This run uses the IHP SG13G2 PDK with a modified .lib file. The gates' delay, capacitance and power values were changed, so the results differ from those of the original IHP SG13G2. The other PDK files (.lef, .gds, wire RC) are unchanged.

--- src/rtl/ps2_pkg.sv ---
// Shared PS/2 frame definitions: state encoding, frame geometry and parity sense.
package ps2_pkg;

  localparam int   DATA_W     = 8;
  localparam int   FRAME_BITS = 11;   // start + 8 data + parity + stop
  localparam logic PARITY_ODD = 1'b1;

  typedef enum logic [1:0] {
    IDLE = 2'd0,
    DATA = 2'd1,
    PAR  = 2'd2,
    STOP = 2'd3
  } state_t;

  function automatic logic parity_ok(input logic [DATA_W-1:0] d, input logic p);
    return (^{d, p}) == PARITY_ODD;
  endfunction

endpackage

--- src/rtl/ps2_clk_filter.sv ---
// Two-flop synchronizers for ps2c/ps2d, a run-length glitch filter on the clock
// and a falling-edge strobe of the filtered clock.
module ps2_clk_filter #(
  parameter int FILTER_LEN = 8
) (
  input  logic clk,
  input  logic reset,
  input  logic ps2c,
  input  logic ps2d,
  output logic level,
  output logic fall_tick,
  output logic data
);

  logic [1:0]            c_meta;
  logic [1:0]            d_meta;
  logic [FILTER_LEN-1:0] hist;
  logic                  level_q;

  // Everything resets to the idle-high bus level so release never fakes an edge.
  always_ff @(posedge clk or posedge reset) begin
    if (reset) begin
      c_meta  <= '1;
      d_meta  <= '1;
      hist    <= '1;
      level   <= 1'b1;
      level_q <= 1'b1;
    end else begin
      c_meta  <= {c_meta[0], ps2c};
      d_meta  <= {d_meta[0], ps2d};
      hist    <= {hist[FILTER_LEN-2:0], c_meta[1]};
      if (&hist)
        level <= 1'b1;
      else if (~|hist)
        level <= 1'b0;
      level_q <= level;
    end
  end

  assign fall_tick = level_q & ~level;
  assign data      = d_meta[1];

endmodule

--- src/rtl/ps2_frame_rx.sv ---
// PS/2 device-to-host frame receiver: start/8 data LSB-first/odd parity/stop,
// with a mid-frame inactivity timeout.
module ps2_frame_rx
  import ps2_pkg::*;
#(
  parameter int FILTER_LEN  = 8,
  parameter int TIMEOUT_CYC = 200000
) (
  input  logic              clk,
  input  logic              reset,
  input  logic              rx_en,
  input  logic              ps2d,
  input  logic              ps2c,
  output logic              rx_done_tick,
  output logic [DATA_W-1:0] dout,
  output logic              frame_err_tick
);

  localparam int            TW     = $clog2(TIMEOUT_CYC);
  localparam logic [TW-1:0] T_LAST = TW'(TIMEOUT_CYC - 1);
  localparam int            BW     = $clog2(DATA_W);
  localparam logic [BW-1:0] B_LAST = BW'(FRAME_BITS - 4);

  logic clk_level, fall_tick, d_sync, fall;

  ps2_clk_filter #(.FILTER_LEN(FILTER_LEN)) u_filt (
    .clk       (clk),
    .reset     (reset),
    .ps2c      (ps2c),
    .ps2d      (ps2d),
    .level     (clk_level),
    .fall_tick (fall_tick),
    .data      (d_sync)
  );

  // Sample only once the filtered clock has settled low.
  assign fall = fall_tick & ~clk_level;

  state_t            state, state_n;
  logic [BW-1:0]     bcnt, bcnt_n;
  logic [DATA_W-1:0] sr, sr_n, dout_n;
  logic              par, par_n;
  logic [TW-1:0]     tcnt, tcnt_n;
  logic              done_n, err_n, timeout;

  always_ff @(posedge clk or posedge reset) begin
    if (reset) begin
      state          <= IDLE;
      bcnt           <= '0;
      sr             <= '0;
      par            <= 1'b0;
      tcnt           <= '0;
      dout           <= '0;
      rx_done_tick   <= 1'b0;
      frame_err_tick <= 1'b0;
    end else begin
      state          <= state_n;
      bcnt           <= bcnt_n;
      sr             <= sr_n;
      par            <= par_n;
      tcnt           <= tcnt_n;
      dout           <= dout_n;
      rx_done_tick   <= done_n;
      frame_err_tick <= err_n;
    end
  end

  always_comb begin
    state_n = state;
    bcnt_n  = bcnt;
    sr_n    = sr;
    par_n   = par;
    dout_n  = dout;
    done_n  = 1'b0;
    err_n   = 1'b0;
    timeout = 1'b0;
    tcnt_n  = '0;

    // A falling edge always wins over an expiring timeout.
    if (state != IDLE && !fall) begin
      if (tcnt == T_LAST)
        timeout = 1'b1;
      else
        tcnt_n = tcnt + 1'b1;
    end

    case (state)
      IDLE: begin
        if (fall && rx_en && !d_sync) begin
          state_n = DATA;
          bcnt_n  = '0;
        end
      end
      DATA: begin
        if (fall) begin
          sr_n   = {d_sync, sr[DATA_W-1:1]};
          bcnt_n = bcnt + 1'b1;
          if (bcnt == B_LAST)
            state_n = PAR;
        end else if (timeout) begin
          state_n = IDLE;
          err_n   = 1'b1;
        end
      end
      PAR: begin
        if (fall) begin
          par_n   = d_sync;
          state_n = STOP;
        end else if (timeout) begin
          state_n = IDLE;
          err_n   = 1'b1;
        end
      end
      STOP: begin
        if (fall) begin
          state_n = IDLE;
          if (d_sync && parity_ok(sr, par)) begin
            dout_n = sr;
            done_n = 1'b1;
          end else begin
            err_n = 1'b1;
          end
        end else if (timeout) begin
          state_n = IDLE;
          err_n   = 1'b1;
        end
      end
      default: state_n = IDLE;
    endcase
  end

endmodule

--- config.mk ---
export PLATFORM = ihp-sg13g2
export DESIGN_NAME = ps2_frame_rx
export DESIGN_NICKNAME = d
export VERILOG_FILES = /design/src/rtl/ps2_pkg.sv /design/src/rtl/ps2_clk_filter.sv /design/src/rtl/ps2_frame_rx.sv
export SDC_FILE = /design/constraint.sdc
export NUM_CORES = 1
export LEC_CHECK = 0
export BUFFER_PORTS_ARGS = -buffer_cell sg13g2_buf_1
export CAP_MARGIN = 20
export CORE_ASPECT_RATIO = 0.5
export CORE_MARGIN = 35
export CORE_UTILIZATION = 50
export DETAILED_ROUTE_END_ITERATION = 10
export LIB_FILES = /design/modified/sg13g2_stdcell_typ_1p20V_25C.lib
export PLACE_DENSITY = 0.79
export SYNTH_ARGS = -nofsm -noshare
export SYNTH_HDL_FRONTEND = slang
export SYNTH_HIERARCHICAL = 1
export SYNTH_SLANG_ARGS = --single-unit
export TNS_END_PERCENT = 50
--- constraint.sdc ---
create_clock -name clk -period 5.8 [get_ports clk]
set_input_delay 1.16 -clock clk [delete_from_list [all_inputs] [get_ports clk]]
set_output_delay 1.16 -clock clk [all_outputs]
set_load 0.03 [all_outputs]
--- ihp-sg13g2_excerpts/config.mk ---
# Excerpt of ihp-sg13g2/config.mk
# The design's config.mk overrides what is set with ?=.
export DONT_USE_CELLS += \
sg13g2_lgcp_1 \
sg13g2_sighold \
sg13g2_slgcp_1 \
sg13g2_dfrbp_2
export IO_PLACER_V ?= Metal2
export IO_PLACER_H ?= Metal3
export CORE_MARGIN ?= 17.5
export PLACE_DENSITY ?= 0.65
export MIN_ROUTING_LAYER    ?= Metal2
export MAX_ROUTING_LAYER    ?= Metal5
--- ihp-sg13g2_excerpts/tech.lef ---
# Excerpt of ihp-sg13g2/lef/sg13g2_tech.lef
LAYER Metal2
  TYPE ROUTING ;
  DIRECTION VERTICAL ;
  PITCH 0.48 ;
  WIDTH 0.20 ;
END Metal2
LAYER Metal3
  TYPE ROUTING ;
  DIRECTION HORIZONTAL ;
  PITCH 0.42 ;
  WIDTH 0.20 ;
END Metal3
LAYER Metal4
  TYPE ROUTING ;
  DIRECTION VERTICAL ;
  PITCH 0.48 ;
  WIDTH 0.20 ;
END Metal4
LAYER Metal5
  TYPE ROUTING ;
  DIRECTION HORIZONTAL ;
  PITCH 0.42 ;
  WIDTH 0.20 ;
END Metal5
# Excerpt of ihp-sg13g2/lef/sg13g2_stdcell.lef
SITE CoreSite
  CLASS CORE ;
  SIZE 0.48 BY 3.78 ;
END CoreSite
--- ihp-sg13g2_excerpts/setRC.tcl ---
# Excerpt of ihp-sg13g2/setRC.tcl
# kohm/um and pF/um, for estimates until the routed wires are extracted.
set_layer_rc -layer Metal2 -resistance 2.53519E-03 -capacitance 1.69121E-04
set_layer_rc -layer Metal3 -resistance 1.54329E-03 -capacitance 1.82832E-04
set_layer_rc -layer Metal4 -resistance 6.31424E-04 -capacitance 1.66454E-04
set_layer_rc -layer Metal5 -resistance 6.84051E-04 -capacitance 8.57431E-05
set_wire_rc -signal -resistance 2.07259E-03 -capacitance 1.73072E-04
set_wire_rc -clock -resistance 2.48603E-03 -capacitance 1.44812E-04
--- ihp-sg13g2_excerpts/modified/cells.lib ---
/* modified .lib (not the original values) */
/* An excerpt, not the whole library; the values are the modified ones that the flow read. It holds,
   for a selection of cell families, the type with the most instances after synthesis of run 1. Some
   cells of the worst setup path after synthesis of run 1 are included. Delay tables are given for
   some arcs of that path, cut to the rows and columns near its slews and loads. Where several
   tables fit an arc's edges, the slowest sets its delay; tables that set no delay on this path are
   left out. The other tables are samples, cut to their first index points. Other cells, attributes
   and tables are omitted. */
/* /design/modified/sg13g2_stdcell_typ_1p20V_25C.lib (modified) */
library (sg13g2_stdcell_typ_1p20V_25C) {
  delay_model : table_lookup;
  capacitive_load_unit (1,pf);
  leakage_power_unit : "1pW";
  time_unit : "1ns";
  voltage_unit : "1V";
  nom_voltage : 1.2;
  power_lut_template (POWER_7x7ds1) {
    variable_1 : input_transition_time;
    variable_2 : total_output_net_capacitance;
  }
  lu_table_template (TIMING_DELAY_7x7ds1) {
    variable_1 : input_net_transition;
    variable_2 : total_output_net_capacitance;
  }
  power_lut_template (passive_POWER_7x1ds1) {
    variable_1 : input_transition_time;
  }
  cell (sg13g2_a22oi_1) {
    area : 10.8486;
    cell_leakage_power : 151.363;
    pin (Y) {
      direction : "output";
      function : "!((A1*A2)+(B1*B2))";
      max_capacitance : 0.3;
      timing () {
        related_pin : "A2";
        timing_sense : negative_unate;
        timing_type : combinational;
        when : "(A1 * B1)";
        cell_rise (TIMING_DELAY_7x7ds1) {
          index_1 ("0.0186, 0.0966");
          index_2 ("0.001, 0.0234");
          values ( \
            "0.0595497, 0.186405", \
            "0.0886941, 0.219172" \
          );
        }
      }
    }
    pin (A1) {
      direction : "input";
      capacitance : 0.00291739;
      rise_capacitance : 0.00289574;
      fall_capacitance : 0.00293905;
    }
    pin (A2) {
      direction : "input";
      capacitance : 0.00290995;
      rise_capacitance : 0.00295824;
      fall_capacitance : 0.00286167;
    }
    pin (B1) {
      direction : "input";
      capacitance : 0.0028556;
      rise_capacitance : 0.00298455;
      fall_capacitance : 0.00272666;
    }
    pin (B2) {
      direction : "input";
      capacitance : 0.00283447;
      rise_capacitance : 0.00289406;
      fall_capacitance : 0.00277488;
    }
  }
  cell (sg13g2_and3_1) {
    area : 12.7008;
    cell_leakage_power : 236.126;
    pin (X) {
      direction : "output";
      function : "(A*B*C)";
      max_capacitance : 0.3;
      timing () {
        related_pin : "A";
        timing_sense : positive_unate;
        timing_type : combinational;
        cell_rise (TIMING_DELAY_7x7ds1) {
          index_1 ("0.0186, 0.0966");
          index_2 ("0.001, 0.0234, 0.039");
          values ( \
            "0.115972, 0.213505, 0.270218", \
            "0.156993, 0.255185, 0.312269" \
          );
        }
      }
    }
    pin (A) {
      direction : "input";
      capacitance : 0.00306822;
      rise_capacitance : 0.00305961;
      fall_capacitance : 0.00307682;
    }
    pin (B) {
      direction : "input";
      capacitance : 0.00304244;
      rise_capacitance : 0.0030934;
      fall_capacitance : 0.00299147;
    }
    pin (C) {
      direction : "input";
      capacitance : 0.0030522;
      rise_capacitance : 0.0031177;
      fall_capacitance : 0.0029867;
    }
  }
  cell (sg13g2_buf_2) {
    area : 9.072;
    cell_leakage_power : 346.751;
    pin (X) {
      direction : "output";
      function : "A";
      max_capacitance : 0.6;
      timing () {
        related_pin : "A";
        timing_sense : positive_unate;
        timing_type : combinational;
        cell_rise (TIMING_DELAY_7x7ds1) {
          index_1 ("0.0186, 0.0966");
          index_2 ("0.001, 0.0468");
          values ( \
            "0.0762529, 0.171635", \
            "0.127171, 0.224023" \
          );
        }
      }
    }
    pin (A) {
      direction : "input";
      capacitance : 0.00303834;
      rise_capacitance : 0.00308908;
      fall_capacitance : 0.0029876;
    }
  }
  cell (sg13g2_dfrbpq_1) {
    area : 48.9888;
    cell_leakage_power : 638.145;
    pin (Q) {
      direction : "output";
      function : "IQ";
      max_capacitance : 0.3;
      timing () {
        related_pin : "CLK";
        timing_sense : non_unate;
        timing_type : rising_edge;
        cell_rise (TIMING_DELAY_7x7ds1) {
          index_1 ("0.0186, 0.0966, 0.174");
          index_2 ("0.001, 0.0234");
          values ( \
            "0.189138, 0.268083", \
            "0.234598, 0.314239", \
            "0.265658, 0.345152" \
          );
        }
      }
    }
    pin (CLK) {
      direction : "input";
      capacitance : 0.00312974;
      rise_capacitance : 0.00335537;
      fall_capacitance : 0.0028665;
      internal_power () {
        rise_power (passive_POWER_7x1ds1) {
          index_1 ("0.0186, 0.0966");
          values ( \
            "0.0166807, 0.0160974" \
          );
        }
      }
    }
    pin (D) {
      direction : "input";
      capacitance : 0.00160417;
      rise_capacitance : 0.00159277;
      fall_capacitance : 0.00161558;
    }
    pin (RESET_B) {
      direction : "input";
      capacitance : 0.00574793;
      rise_capacitance : 0.00575915;
      fall_capacitance : 0.00573857;
    }
    ff (IQ,IQN) {
      clear : "RESET_B'";
      clocked_on : "CLK";
      next_state : "D";
    }
  }
  cell (sg13g2_inv_1) {
    area : 5.4432;
    cell_leakage_power : 71.1936;
    pin (Y) {
      direction : "output";
      function : "!(A)";
      max_capacitance : 0.3;
      timing () {
        related_pin : "A";
        timing_sense : negative_unate;
        timing_type : combinational;
        cell_fall (TIMING_DELAY_7x7ds1) {
          index_1 ("0.0186, 0.0966");
          index_2 ("0.001, 0.0234");
          values ( \
            "0.0310187, 0.112551", \
            "0.0619074, 0.183846" \
          );
        }
      }
    }
    pin (A) {
      direction : "input";
      capacitance : 0.00389973;
      rise_capacitance : 0.00397011;
      fall_capacitance : 0.00382937;
    }
  }
  cell (sg13g2_mux2_1) {
    area : 18.144;
    cell_leakage_power : 248.802;
    pin (X) {
      direction : "output";
      function : "(!S*A0)+(S*A1)";
      max_capacitance : 0.3;
      timing () {
        related_pin : "A0";
        timing_sense : positive_unate;
        timing_type : combinational;
        cell_rise (TIMING_DELAY_7x7ds1) {
          index_1 ("0.0186, 0.0966, 0.174");
          index_2 ("0.001, 0.0234, 0.039");
          values ( \
            "0.101869, 0.192928, 0.250164", \
            "0.147661, 0.239148, 0.296509", \
            "0.178822, 0.271461, 0.329006" \
          );
        }
      }
      internal_power () {
        related_pin : "S";
        rise_power (POWER_7x7ds1) {
          index_1 ("0.0186, 0.0966, 0.174");
          index_2 ("0.001, 0.0234");
          values ( \
            "0.0137967, 0.0143752", \
            "0.0136579, 0.014207", \
            "0.0136104, 0.014052" \
          );
        }
      }
    }
    pin (A0) {
      direction : "input";
      capacitance : 0.00394838;
      rise_capacitance : 0.00400867;
      fall_capacitance : 0.00388807;
    }
    pin (A1) {
      direction : "input";
      capacitance : 0.00409615;
      rise_capacitance : 0.0041562;
      fall_capacitance : 0.00403609;
    }
    pin (S) {
      direction : "input";
      capacitance : 0.00717144;
      rise_capacitance : 0.00723716;
      fall_capacitance : 0.00710572;
    }
  }
  cell (sg13g2_nand2_1) {
    area : 7.2576;
    cell_leakage_power : 155.992;
    pin (Y) {
      direction : "output";
      function : "!(A*B)";
      max_capacitance : 0.3;
      timing () {
        related_pin : "A";
        timing_sense : negative_unate;
        timing_type : combinational;
        cell_rise (TIMING_DELAY_7x7ds1) {
          index_1 ("0.0186, 0.0966");
          index_2 ("0.001, 0.0234");
          values ( \
            "0.0224908, 0.0859917", \
            "0.0432685, 0.128218" \
          );
        }
      }
    }
    pin (A) {
      direction : "input";
      capacitance : 0.00288593;
      rise_capacitance : 0.00292764;
      fall_capacitance : 0.00284422;
    }
    pin (B) {
      direction : "input";
      capacitance : 0.00297812;
      rise_capacitance : 0.00309603;
      fall_capacitance : 0.0028602;
    }
  }
  cell (sg13g2_nor2_1) {
    area : 7.2576;
    cell_leakage_power : 159.213;
    pin (Y) {
      direction : "output";
      function : "!(A+B)";
      max_capacitance : 0.3;
    }
    pin (A) {
      direction : "input";
      capacitance : 0.00383126;
      rise_capacitance : 0.00379535;
      fall_capacitance : 0.00386717;
    }
    pin (B) {
      direction : "input";
      capacitance : 0.00367802;
      rise_capacitance : 0.00377089;
      fall_capacitance : 0.00358513;
    }
  }
  cell (sg13g2_nor2b_1) {
    area : 9.072;
    pin (Y) {
      direction : "output";
      function : "!(A+!B_N)";
      max_capacitance : 0.3;
      timing () {
        related_pin : "B_N";
        timing_sense : positive_unate;
        timing_type : combinational;
        cell_rise (TIMING_DELAY_7x7ds1) {
          index_1 ("0.0186, 0.0966");
          index_2 ("0.001, 0.0234");
          values ( \
            "0.0956145, 0.270255", \
            "0.140221, 0.31519" \
          );
        }
      }
    }
    pin (A) {
      direction : "input";
      capacitance : 0.00368358;
      rise_capacitance : 0.0037767;
      fall_capacitance : 0.00359047;
    }
    pin (B_N) {
      direction : "input";
      capacitance : 0.00285507;
      rise_capacitance : 0.00289312;
      fall_capacitance : 0.00281703;
    }
  }
  cell (sg13g2_o21ai_1) {
    area : 9.072;
    cell_leakage_power : 187.427;
    pin (Y) {
      direction : "output";
      function : "!((A1+A2)*B1)";
      max_capacitance : 0.3;
      timing () {
        related_pin : "A2";
        timing_sense : negative_unate;
        timing_type : combinational;
        cell_fall (TIMING_DELAY_7x7ds1) {
          index_1 ("0.0966, 0.174");
          index_2 ("0.001, 0.0234");
          values ( \
            "0.0619399, 0.167054", \
            "0.0745186, 0.195675" \
          );
        }
      }
    }
    pin (A1) {
      direction : "input";
      capacitance : 0.00367499;
      rise_capacitance : 0.00377596;
      fall_capacitance : 0.00357402;
    }
    pin (A2) {
      direction : "input";
      capacitance : 0.00364125;
      rise_capacitance : 0.00384502;
      fall_capacitance : 0.00343749;
    }
    pin (B1) {
      direction : "input";
      capacitance : 0.0034985;
      rise_capacitance : 0.00359659;
      fall_capacitance : 0.00340041;
    }
  }
  cell (sg13g2_or4_1) {
    area : 14.5152;
    cell_leakage_power : 225.878;
    pin (X) {
      direction : "output";
      function : "(A+B+C+D)";
      max_capacitance : 0.3;
      timing () {
        related_pin : "A";
        timing_sense : positive_unate;
        timing_type : combinational;
        cell_rise (TIMING_DELAY_7x7ds1) {
          index_1 ("0.0186, 0.0966, 0.174");
          index_2 ("0.001, 0.0234, 0.039");
          values ( \
            "0.083762, 0.170117, 0.224906", \
            "0.137181, 0.223346, 0.278154", \
            "0.174095, 0.261791, 0.3164" \
          );
        }
      }
    }
    pin (A) {
      direction : "input";
      capacitance : 0.00297603;
      rise_capacitance : 0.00299117;
      fall_capacitance : 0.00296088;
    }
    pin (B) {
      direction : "input";
      capacitance : 0.00287172;
      rise_capacitance : 0.00291209;
      fall_capacitance : 0.00283137;
    }
    pin (C) {
      direction : "input";
      capacitance : 0.00283405;
      rise_capacitance : 0.00289268;
      fall_capacitance : 0.00277543;
    }
    pin (D) {
      direction : "input";
      capacitance : 0.00273963;
      rise_capacitance : 0.00285956;
      fall_capacitance : 0.00261971;
    }
  }
  cell (sg13g2_xnor2_1) {
    area : 14.5152;
    cell_leakage_power : 364.214;
    pin (Y) {
      direction : "output";
      function : "!(A^B)";
      max_capacitance : 0.3;
      timing () {
        related_pin : "A";
        timing_sense : non_unate;
        timing_type : combinational;
        cell_rise (TIMING_DELAY_7x7ds1) {
          index_1 ("0.0186, 0.0966, 0.174");
          index_2 ("0.001, 0.0234, 0.039");
          values ( \
            "0.0669072, 0.22929, 0.339907", \
            "0.100783, 0.268857, 0.379921", \
            "0.121828, 0.303031, 0.415055" \
          );
        }
      }
      internal_power () {
        related_pin : "B";
        rise_power (POWER_7x7ds1) {
          index_1 ("0.0186, 0.0966, 0.174");
          index_2 ("0.001, 0.0234, 0.039");
          values ( \
            "0.00994333, 0.009902, 0.00967641", \
            "0.00952184, 0.0097189, 0.00967101", \
            "0.00952881, 0.00973633, 0.00966759" \
          );
        }
      }
    }
    pin (A) {
      direction : "input";
      capacitance : 0.00539692;
      rise_capacitance : 0.00542878;
      fall_capacitance : 0.00536506;
    }
    pin (B) {
      direction : "input";
      capacitance : 0.00488478;
      rise_capacitance : 0.00490523;
      fall_capacitance : 0.00486433;
    }
  }
}
# results with the modified .lib
# Word-level counts from Yosys, hierarchy flattened
# Cells that the tools add are included.
[op_classes]
reduce_logical = 18
muxes = 24
bitwise = 3
order_cmp = 0
div = 0
mul = 0
addsub = 2
n_shift = 0
eq_ne = 9
[op_table]
columns = ["operator", "count"]
rows = [
  ["$mux 18", 2],
  ["$add 18x1->18 const B", 1],
  ["$eq 18x18->1 const B", 1],
  ["$mux 2", 6],
  ["$mux 1", 11],
  ["$reduce_xor 9->1", 1],
  ["$pmux 2 s4", 1],
  ["$reduce_and 8->1", 1],
  ["$reduce_or 8->1", 1],
  ["$mux 3", 2],
  ["$pmux 3 s2", 1],
  ["$reduce_and 2->1", 3],
  ["$reduce_and 3->1", 2],
  ["$eq 2x2->1 const B", 2],
  ["$logic_and 1x1->1", 4],
  ["$ne 2x2->1 const B", 2],
  ["$reduce_bool 2->1", 2],
  ["$add 3x1->3 const B", 1],
  ["$eq 3x3->1 const B", 1],
  ["$ne 3x3->1 const B", 1],
  ["$and 1x1->1", 2],
  ["$eq 2x1->1 const B", 1],
  ["$logic_not 1->1", 2],
  ["$logic_not 2->1", 1],
  ["4 further kinds", 4],
]
[word_totals]
in_bits = 5
ramBits = 0
output_inout_bits = 10
mem_bits_ro = 0
elab_cells = 69
reg_bits = 56
mem_count = 0
latch_bits = 0

# Logic depth before layout (Yosys ltp)
# Gate-level depths: netlist of run 1.
[depth]
word_depth = 9
mapped_depth = 8

# By module
# The synthesis of run 1 kept the hierarchy.
[modules_own_cells]
columns = ["module", "seq_area_each_um2", "area_per_inst_um2", "instances", "cells_per_inst"]
rows = [
  ["ps2_frame_rx", 2057.5, 3665.0, 1, 184],
  ["ps2_clk_filter", 685.8, 783.8, 1, 26],
]

# Worst setup path after synthesis of run 1
# No wires, ideal clock.
[synth_path]
path_type = "input port to flip-flop"
from = "in rx_en"
to = "reg bcnt[1]"
arrival_ns = 1.559
path_stages = 4
setup_time_ns = 0.149
setup_slack_ns = 4.092
path_cell_list = "nor2b_1 > o21ai_1 > a22oi_1 > inv_1"
[synth_via]
elab_chain_cells = 4
[synth_lines]
columns = ["element", "line", "text"]
rows = [
  ["from (decl)", "ps2_frame_rx.sv:11", "input logic rx_en,"],
  ["$logic_and 1x1->1 (2 in series)", "ps2_frame_rx.sv:89", "if (fall && rx_en && !d_sync) begin"],
  ["$ne 2x2->1 (no line)", "n/a", ""],
  ["$reduce_and 3->1 (no line)", "n/a", ""],
  ["to (signal assigned)", "ps2_frame_rx.sv:58", "bcnt <= bcnt_n;"],
  ["to (decl)", "ps2_frame_rx.sv:40", "logic [BW-1:0] bcnt, bcnt_n;"],
]
# Every way passes these cells.
# A chain may end at the register's enable or synchronous reset.

# The excerpt's cells in the synthesized netlist of run 1
[synth_cells_by_type]
columns = ["lib_cell", "count", "total_area_um2"]
rows = [
  ["dfrbpq_1", 56, 2743.4],
  ["nor2_1", 23, 166.9],
  ["mux2_1", 16, 290.3],
  ["xnor2_1", 15, 217.7],
  ["inv_1", 13, 70.8],
  ["nand2_1", 10, 72.6],
  ["o21ai_1", 9, 81.6],
  ["and3_1", 4, 50.8],
  ["buf_2", 4, 36.3],
  ["a22oi_1", 3, 32.5],
  ["nor2b_1", 3, 27.2],
  ["or4_1", 1, 14.5],
  ["other types (17)", 53, 644.1],
  ["total", 210, 4448.8],
]

# Cell delays on the worst setup path before layout of run 1
# No wires, ideal clock.
[synth_path_start]
path_type = "input port to flip-flop"
input_arrival_ns = 1.1600
[synth_arcs]
columns = ["lib_cell", "pins", "edge_in_out", "in_slew_ns", "load_cap_pF", "cell_delay_ns"]
rows = [
  ["nor2b_1", "B_N to Y", "rise to rise", 0.0000, 0.0077, 0.1371],
  ["o21ai_1", "A2 to Y", "rise to fall", 0.1294, 0.0086, 0.1052],
  ["a22oi_1", "A2 to Y", "fall to rise", 0.0816, 0.0040, 0.1003],
  ["inv_1", "A to Y", "rise to fall", 0.0748, 0.0016, 0.0563],
]
[synth_path_end]
arrival_ns = 1.5589
required_time_ns = 5.6508
setup_slack_ns = 4.0920

# results with the modified .lib
==> reports/metrics.cfg, run 1 <==
[clock_network]
cts_tree = built
clockBufferDepth = 2
clockRootBuffer = buf_4
clock-sinks = 56
postCtsSetupRepairBufs = 0
htreeDepth = 3
ctsResizeCount = 0
cts_hold_buf = 0
cts_buffers = 9
clkTransAtPathRegs_ns = 0.07
worstSkewPairLatency_ns = 0.34

[placement]
gp_congestion = 0.498
port-buffer-count = 14
hpwlAfterDp_um = 4480

[critical_path]
critPathRequiredTime_ns = 5.89
end_kind = asynchronous set/reset pin
rr_worst_depth = 8
reg2reg_slack_ns = 3.81
cp_max_fo = 8
critPathKind = in2async
cp.arrival_ns = 2.31
r2r-start = u_filt/level
reg2reg_to = dout[1]
critPathLaunchType = primary input

[logic_synthesis]
yosysTopAreaCellShare = 0.617
synthSimpleGateAreaFrac = 0.152
yosysSeqAreaShare = 0.617
synth_area_leader_cell = dfrbpq_1
ys_seq_elements = 56
synthMuxAreaShare = 0.0832
synth_comb_area_leader = simple AND/OR/NAND/NOR gates
synthTopCellsByCount = dfrbpq_1, nor2_1, mux2_1, xnor2_1, inv_1
syn_inst = 210
synth_cell_types = 29
ys_warn_count = 4
synthesis.nets = 215
synth_flop_cell = dfrbpq_1
yosysMostFrequentCell = dfrbpq_1
synth_compound_area_frac = 0.0355
syn_area_um2 = 4450
yosys-top-cells-area = dfrbpq_1, mux2_1, xnor2_1
synth_xor_area_frac = 0.0783
syn-mean-instance-area_um2 = 21.2

[drt]
drc = 0
first_iter_violations = 58
drtPass1Iterations = 4
wl_per_cell_um = 24.2
drt-total-wl_um = 5750
via_per_inst = 6.08
drtAntennaViolNets = 0
vias = 1447

[floorplan]
dieArea_um2 = 27800
core_um2 = 8040
fp.dieW_um = 203
rows = 16
io_pins = 15
die_y_um = 137
nWellTaps = 0
start_util = 0.553

[outcome]
status = complete, no violations

[sta]
slew_headroom = 0.806
final.period_utilization = 0.384
fin_skew_ns = 0.00498
drv_fanout = 0
hold_violations = 0
fin_crit_ns = 2.23
finalSetupTns_ns = 0
fmax_mhz = 449
fin_hold_ws_ns = 0.255
drv_slew = 0
worstMarginPinSlew_ns = 0.486
setup_violations = 0
rsz0062_at_grt = no

[grt]
grt_pass1_wl_um = 9170
groute.usage.overall = 0.0288
globalRouteOverflowTotal = 0
grt_pass1_vias = 1496
grt_max_degree = 9
antenna_found_initial = 0

[power]
leakage_nw = 284
pwr_density_cell_nw_per_um2 = 235
peakVddDrop_mv = 1.30

[worst_hold_path]
hold_start = u_filt/c_meta[0]
min_path_cells = 0
min_to = u_filt/c_meta[1]
hold_path.class = reg2reg

[final_layout]
diodes = 0
multi_input_area_um2 = 1550
nets = 245
regArea_um2 = 2740
syn_to_final_growth_pct = 5.34
drive_above_1_share = 0.0630
fillers = 397

[flow_run]
drv_cap = 0

[placed cells by master (no fill, tap or decap), drive strengths merged]
master  instances
nand2          10
a21oi           2
nor2           23
o21ai           9
and2            2
mux2           20
buf            35
inv            13
or2             1
a21o            2
or4             1
nand3b          1
a22oi           3
and3            4
nand4           8
nand3           9
nand2b          2
nor2b           4
nor4            7
nor3            2
xor2            9
dfrbpq         56
xnor2          15
[worst max-delay path, stage by stage]
cell,delay [ns]
buf_1,0.09
inv_1,0.29
buf_1,0.38
buf_1,0.39
[metrics by stage]
stage / area [um2] / utilization / std cells / total power (W) / setup slack [ns]
floorplan: 4450 / - / 210 / 0.000939 / 3.04
finish: 4690 / 0.583 / 238 / 0.00110 / 3.57
detailed placement: 4560 / 0.567 / 229 / 0.000952 / 3.19
global placement: 4560 / 0.567 / 229 / 0.000949 / 3.22
global route: 4690 / 0.583 / 238 / 0.00113 / 3.48
CTS: 4690 / 0.583 / 238 / 0.00111 / 3.55
[where the power goes]
group / internal (W) / switching [W]
Combinational: 0.0000369 / 0.0000385
Clock: 0.0000871 / 0.0000774
Sequential: 0.000842 / 0.0000201
[cells by family after synthesis]
family,Yosys count
XOR/XNOR,24
multiplexers,20
flip-flops,56
AO/OA/AOI/OAI,16
buffers and inverters,20
AND/OR/NAND/NOR,74
[layer usage]
metal | vias up | track usage | wire (um)
Metal4 | 0 | 0 | 44
Metal3 | 14 | 0.0493 | 2670
Metal1 | 818 | - | -
Metal5 | - | 0 | 0
Metal2 | 615 | 0.0680 | 3040
[registers in the layout (all words and copies together), names as in the netlist, 2 cells and up]
name	cells
bcnt	3
u_filt/c_meta	2
dout	8
state	2
u_filt/hist	8
u_filt/d_meta	2
sr	8
tcnt	18
[layout make-up]
type,count,area share
Sequential cell,56,0.585
Multi-Input combinational cell,134,0.331
Timing Repair Buffer,26,0.0403
Clock buffer,9,0.0279
Inverter,13,0.0151
[worst max path at each step]
stage	start	endpoint	slack [ns]	depth (start not counted)
after floorplan	reset	bcnt[0]	3.04	1
after global placement	reset	par	3.22	4
after detailed placement	reset	par	3.19	4
after CTS	reset	dout[7]	3.55	4
after global routing	reset	state[0]	3.48	4
final	reset	sr[6]	3.57	4
No activity file was read; power rests on OpenSTA's default activity.
==> inputs of run 2 (changes only) <==
ABC_AREA = 1   (was default)
PLACE_DENSITY = 0.8   (was 0.79)
clock period = 2.2 ns   (was 5.8 ns; I/O delays follow)
# results with the modified .lib
==> run 2 against run 1 <==
First-iteration DRC count up 100%. Synthesized cell count is 17% higher. Combinational power grew to 2.7 times the previous value. Register-to-register slack worse by 3.6 ns.
==> reports/metrics.cfg, run 2 <==
[floorplan]
die_y_um = 136  ; -0.79%
start_util = 0.543  ; -0.00998
nWellTaps = 0  ; unchanged
dieArea_um2 = 27300  ; -1.8%
rows = 16  ; unchanged
io_pins = 15  ; unchanged
core_um2 = 7930  ; -1.4%
fp.dieW_um = 201  ; -1.1%

[critical_path]
critPathBufInv = 1  ; -3
cp_top_family = simple AND/OR/NAND/NOR gates
crit_slowest_cell = dfrbpq_1
r2r-start = tcnt[1]
end_kind = register
critPathRequiredTime_ns = 2.41  ; -3.48 ns
critPathLaunchType = register
max_stage_delay_ns = 0.27  ; -0.12 ns
crit_path_start = tcnt[1]
cp_max_fo = 4  ; -4
cp.arrival_ns = 2.17  ; -0.14 ns
path_cells = nand4_1 > nor2b_2 > nand4_1 > nor2b_2 > nand4_1 > nor2b_2 > nand2_1 > o21ai_1 > nand3_1 > inv_1
critPathKind = reg2reg

[sta]
setup_violations = 0  ; unchanged
worstMarginPinSlew_ns = 0.326  ; -0.161 ns
hold_violations = 0  ; unchanged
slew_headroom = 0.870  ; +0.0641
fin_skew_ns = 0.00634  ; +0.00136 ns
fmax_mhz = 511
rsz0062_at_grt = yes
drv_fanout = 0  ; unchanged
fin_crit_ns = 1.96
drv_slew = 0  ; unchanged
final.period_utilization = 0.890

[power]
pwr_density_cell_nw_per_um2 = 639  ; +170%
power_w = 0.00295  ; +170%
peakVddDrop_mv = 3.25  ; +150%
leakage_nw = 279  ; -1.7%

[flow_run]
drv_cap = 0  ; unchanged

[grt]
groute.usage.overall = 0.0307  ; +0.00195
grt_max_degree = 9  ; unchanged
grt_pass1_vias = 1651  ; +10%
globalRouteOverflowTotal = 0  ; unchanged
antenna_found_initial = 0  ; unchanged
grt_pass1_wl_um = 9600  ; +4.8%

[logic_synthesis]
syn_inst = 246  ; +17%
syn-mean-instance-area_um2 = 17.5  ; -17%
synth_area_leader_cell = dfrbpq_1
ys_warn_count = 4  ; unchanged
ys_seq_elements = 56  ; unchanged
yosysTopAreaCellShare = 0.637  ; +0.0205
syn_area_um2 = 4310  ; -3.2%
synthesis.nets = 251  ; +17%
synth_cell_types = 21  ; -28%
yosysSeqAreaShare = 0.637  ; +0.0205
synthTopCellsByCount = dfrbpq_1, inv_1, nor2_1, nand2_1, o21ai_1
yosysMostFrequentCell = dfrbpq_1
yosys-top-cells-area = dfrbpq_1, nor2_1, o21ai_1
synth_flop_cell = dfrbpq_1

[drt]
drc = 0  ; unchanged
first_iter_violations = 118  ; +100%
via_per_inst = 6.11  ; +0.57%
wl_per_cell_um = 20.8  ; -14%
vias = 1712  ; +18%
drt-total-wl_um = 5830  ; +1.4%
drtAntennaViolNets = 0  ; unchanged
drtPass1Iterations = 4  ; unchanged

[clock_network]
cts_buffers = 9  ; unchanged
clockRootBuffer = buf_4
htreeDepth = 3  ; unchanged
cts_hold_buf = 0  ; unchanged
clock-sinks = 56  ; unchanged
cts_tree = built
clkTransAtPathRegs_ns = 0.07  ; about the same
worstSkewPairLatency_ns = 0.35  ; about the same
postCtsSetupRepairBufs = 0  ; unchanged
clockBufferDepth = 2  ; unchanged
ctsResizeCount = 0  ; unchanged

[final_layout]
final_cells = 280  ; +18%
diodes = 0  ; unchanged
syn_to_final_growth_pct = 7.37
drive_above_1_share = 0.0821  ; +0.0191
final_common_cell = dfrbpq_1
final_cell_mix = dfrbpq_1, inv_1, nor2_1, nand2_1, buf_1
largest_reg_flops = 18  ; unchanged
multi_input_area_um2 = 1340  ; -14%
fillers = 409  ; +3.0%
regArea_um2 = 2740  ; unchanged
largest-register = tcnt
nets = 287  ; +17%

[placement]
port-buffer-count = 14  ; unchanged
gp_congestion = 0.481  ; -3.3%
hpwlAfterDp_um = 4500  ; +0.41%
place_inst = 271  ; +18%

[worst_hold_path]
hold_path.class = in2reg
hold_start = ps2c

[outcome]
status = complete, no violations

## run 2: cell types whose count changed after synthesis, sizes merged, moves of 14 or more
cell   change
nand2     +22
inv       +25
a21oi     +14
mux2      -19
o21ai     +14
nor2      +15
## run 2: logic make-up (layout without fill, tap and decap cells)
logic type / after synthesis / in the layout / share of synthesized area
multiplexers: 1 / 1 / 0.00421
buffers and inverters: 41 / 75 / 0.0535
AO/OA/AOI/OAI: 41 / 41 / 0.0872
flip-flops: 56 / 56 / 0.637
AND/OR/NAND/NOR: 99 / 99 / 0.191
XOR/XNOR: 8 / 8 / 0.0270
## run 2: worst paths after layout
kind	cells after the start	end	slack [ns]
min in group asynchronous	2	u_filt/c_meta[1]	0.61
max in group asynchronous	3	dout[1]	1.10
worst min-delay path	2	u_filt/c_meta[0]	0.24
worst max-delay path	10	tcnt[16]	0.24
worst max register to register	10	tcnt[16]	0.24
worst min register to register	0	u_filt/hist[0]	0.25
## run 2: where the power goes
part,internal [W],switching [W]
registers,0.00226,0.0000523
clock network,0.000230,0.000214
logic,0.0000915,0.000112
## run 2: layout make-up
class,instances,area share
sequential,56,0.593
multi-input combinational,149,0.290
inverter,38,0.0447
timing repair buffer,28,0.0440
clock buffer,9,0.0283
## run 2: metrics by stage
stage                     hold slack, ns   util  setup WS, ns  setup TNS, ns  area (um2)
final                              0.244  0.583         0.242              0        4620
after global routing               0.209  0.583      -0.00152       -0.00152        4620
after CTS                          0.232  0.582         0.159              0        4620
after detailed placement           0.225  0.566         0.207              0        4490
after global placement             0.225  0.566         0.311              0        4490
after floorplan                    0.224      -         0.164              0        4310
## run 2: routing by layer
metal	part of all wire	track usage	routed length, um
Metal5	0	0	0
Metal4	0.030	0	176
Metal3	0.45	0.0481	2630
Metal2	0.52	0.0781	3020
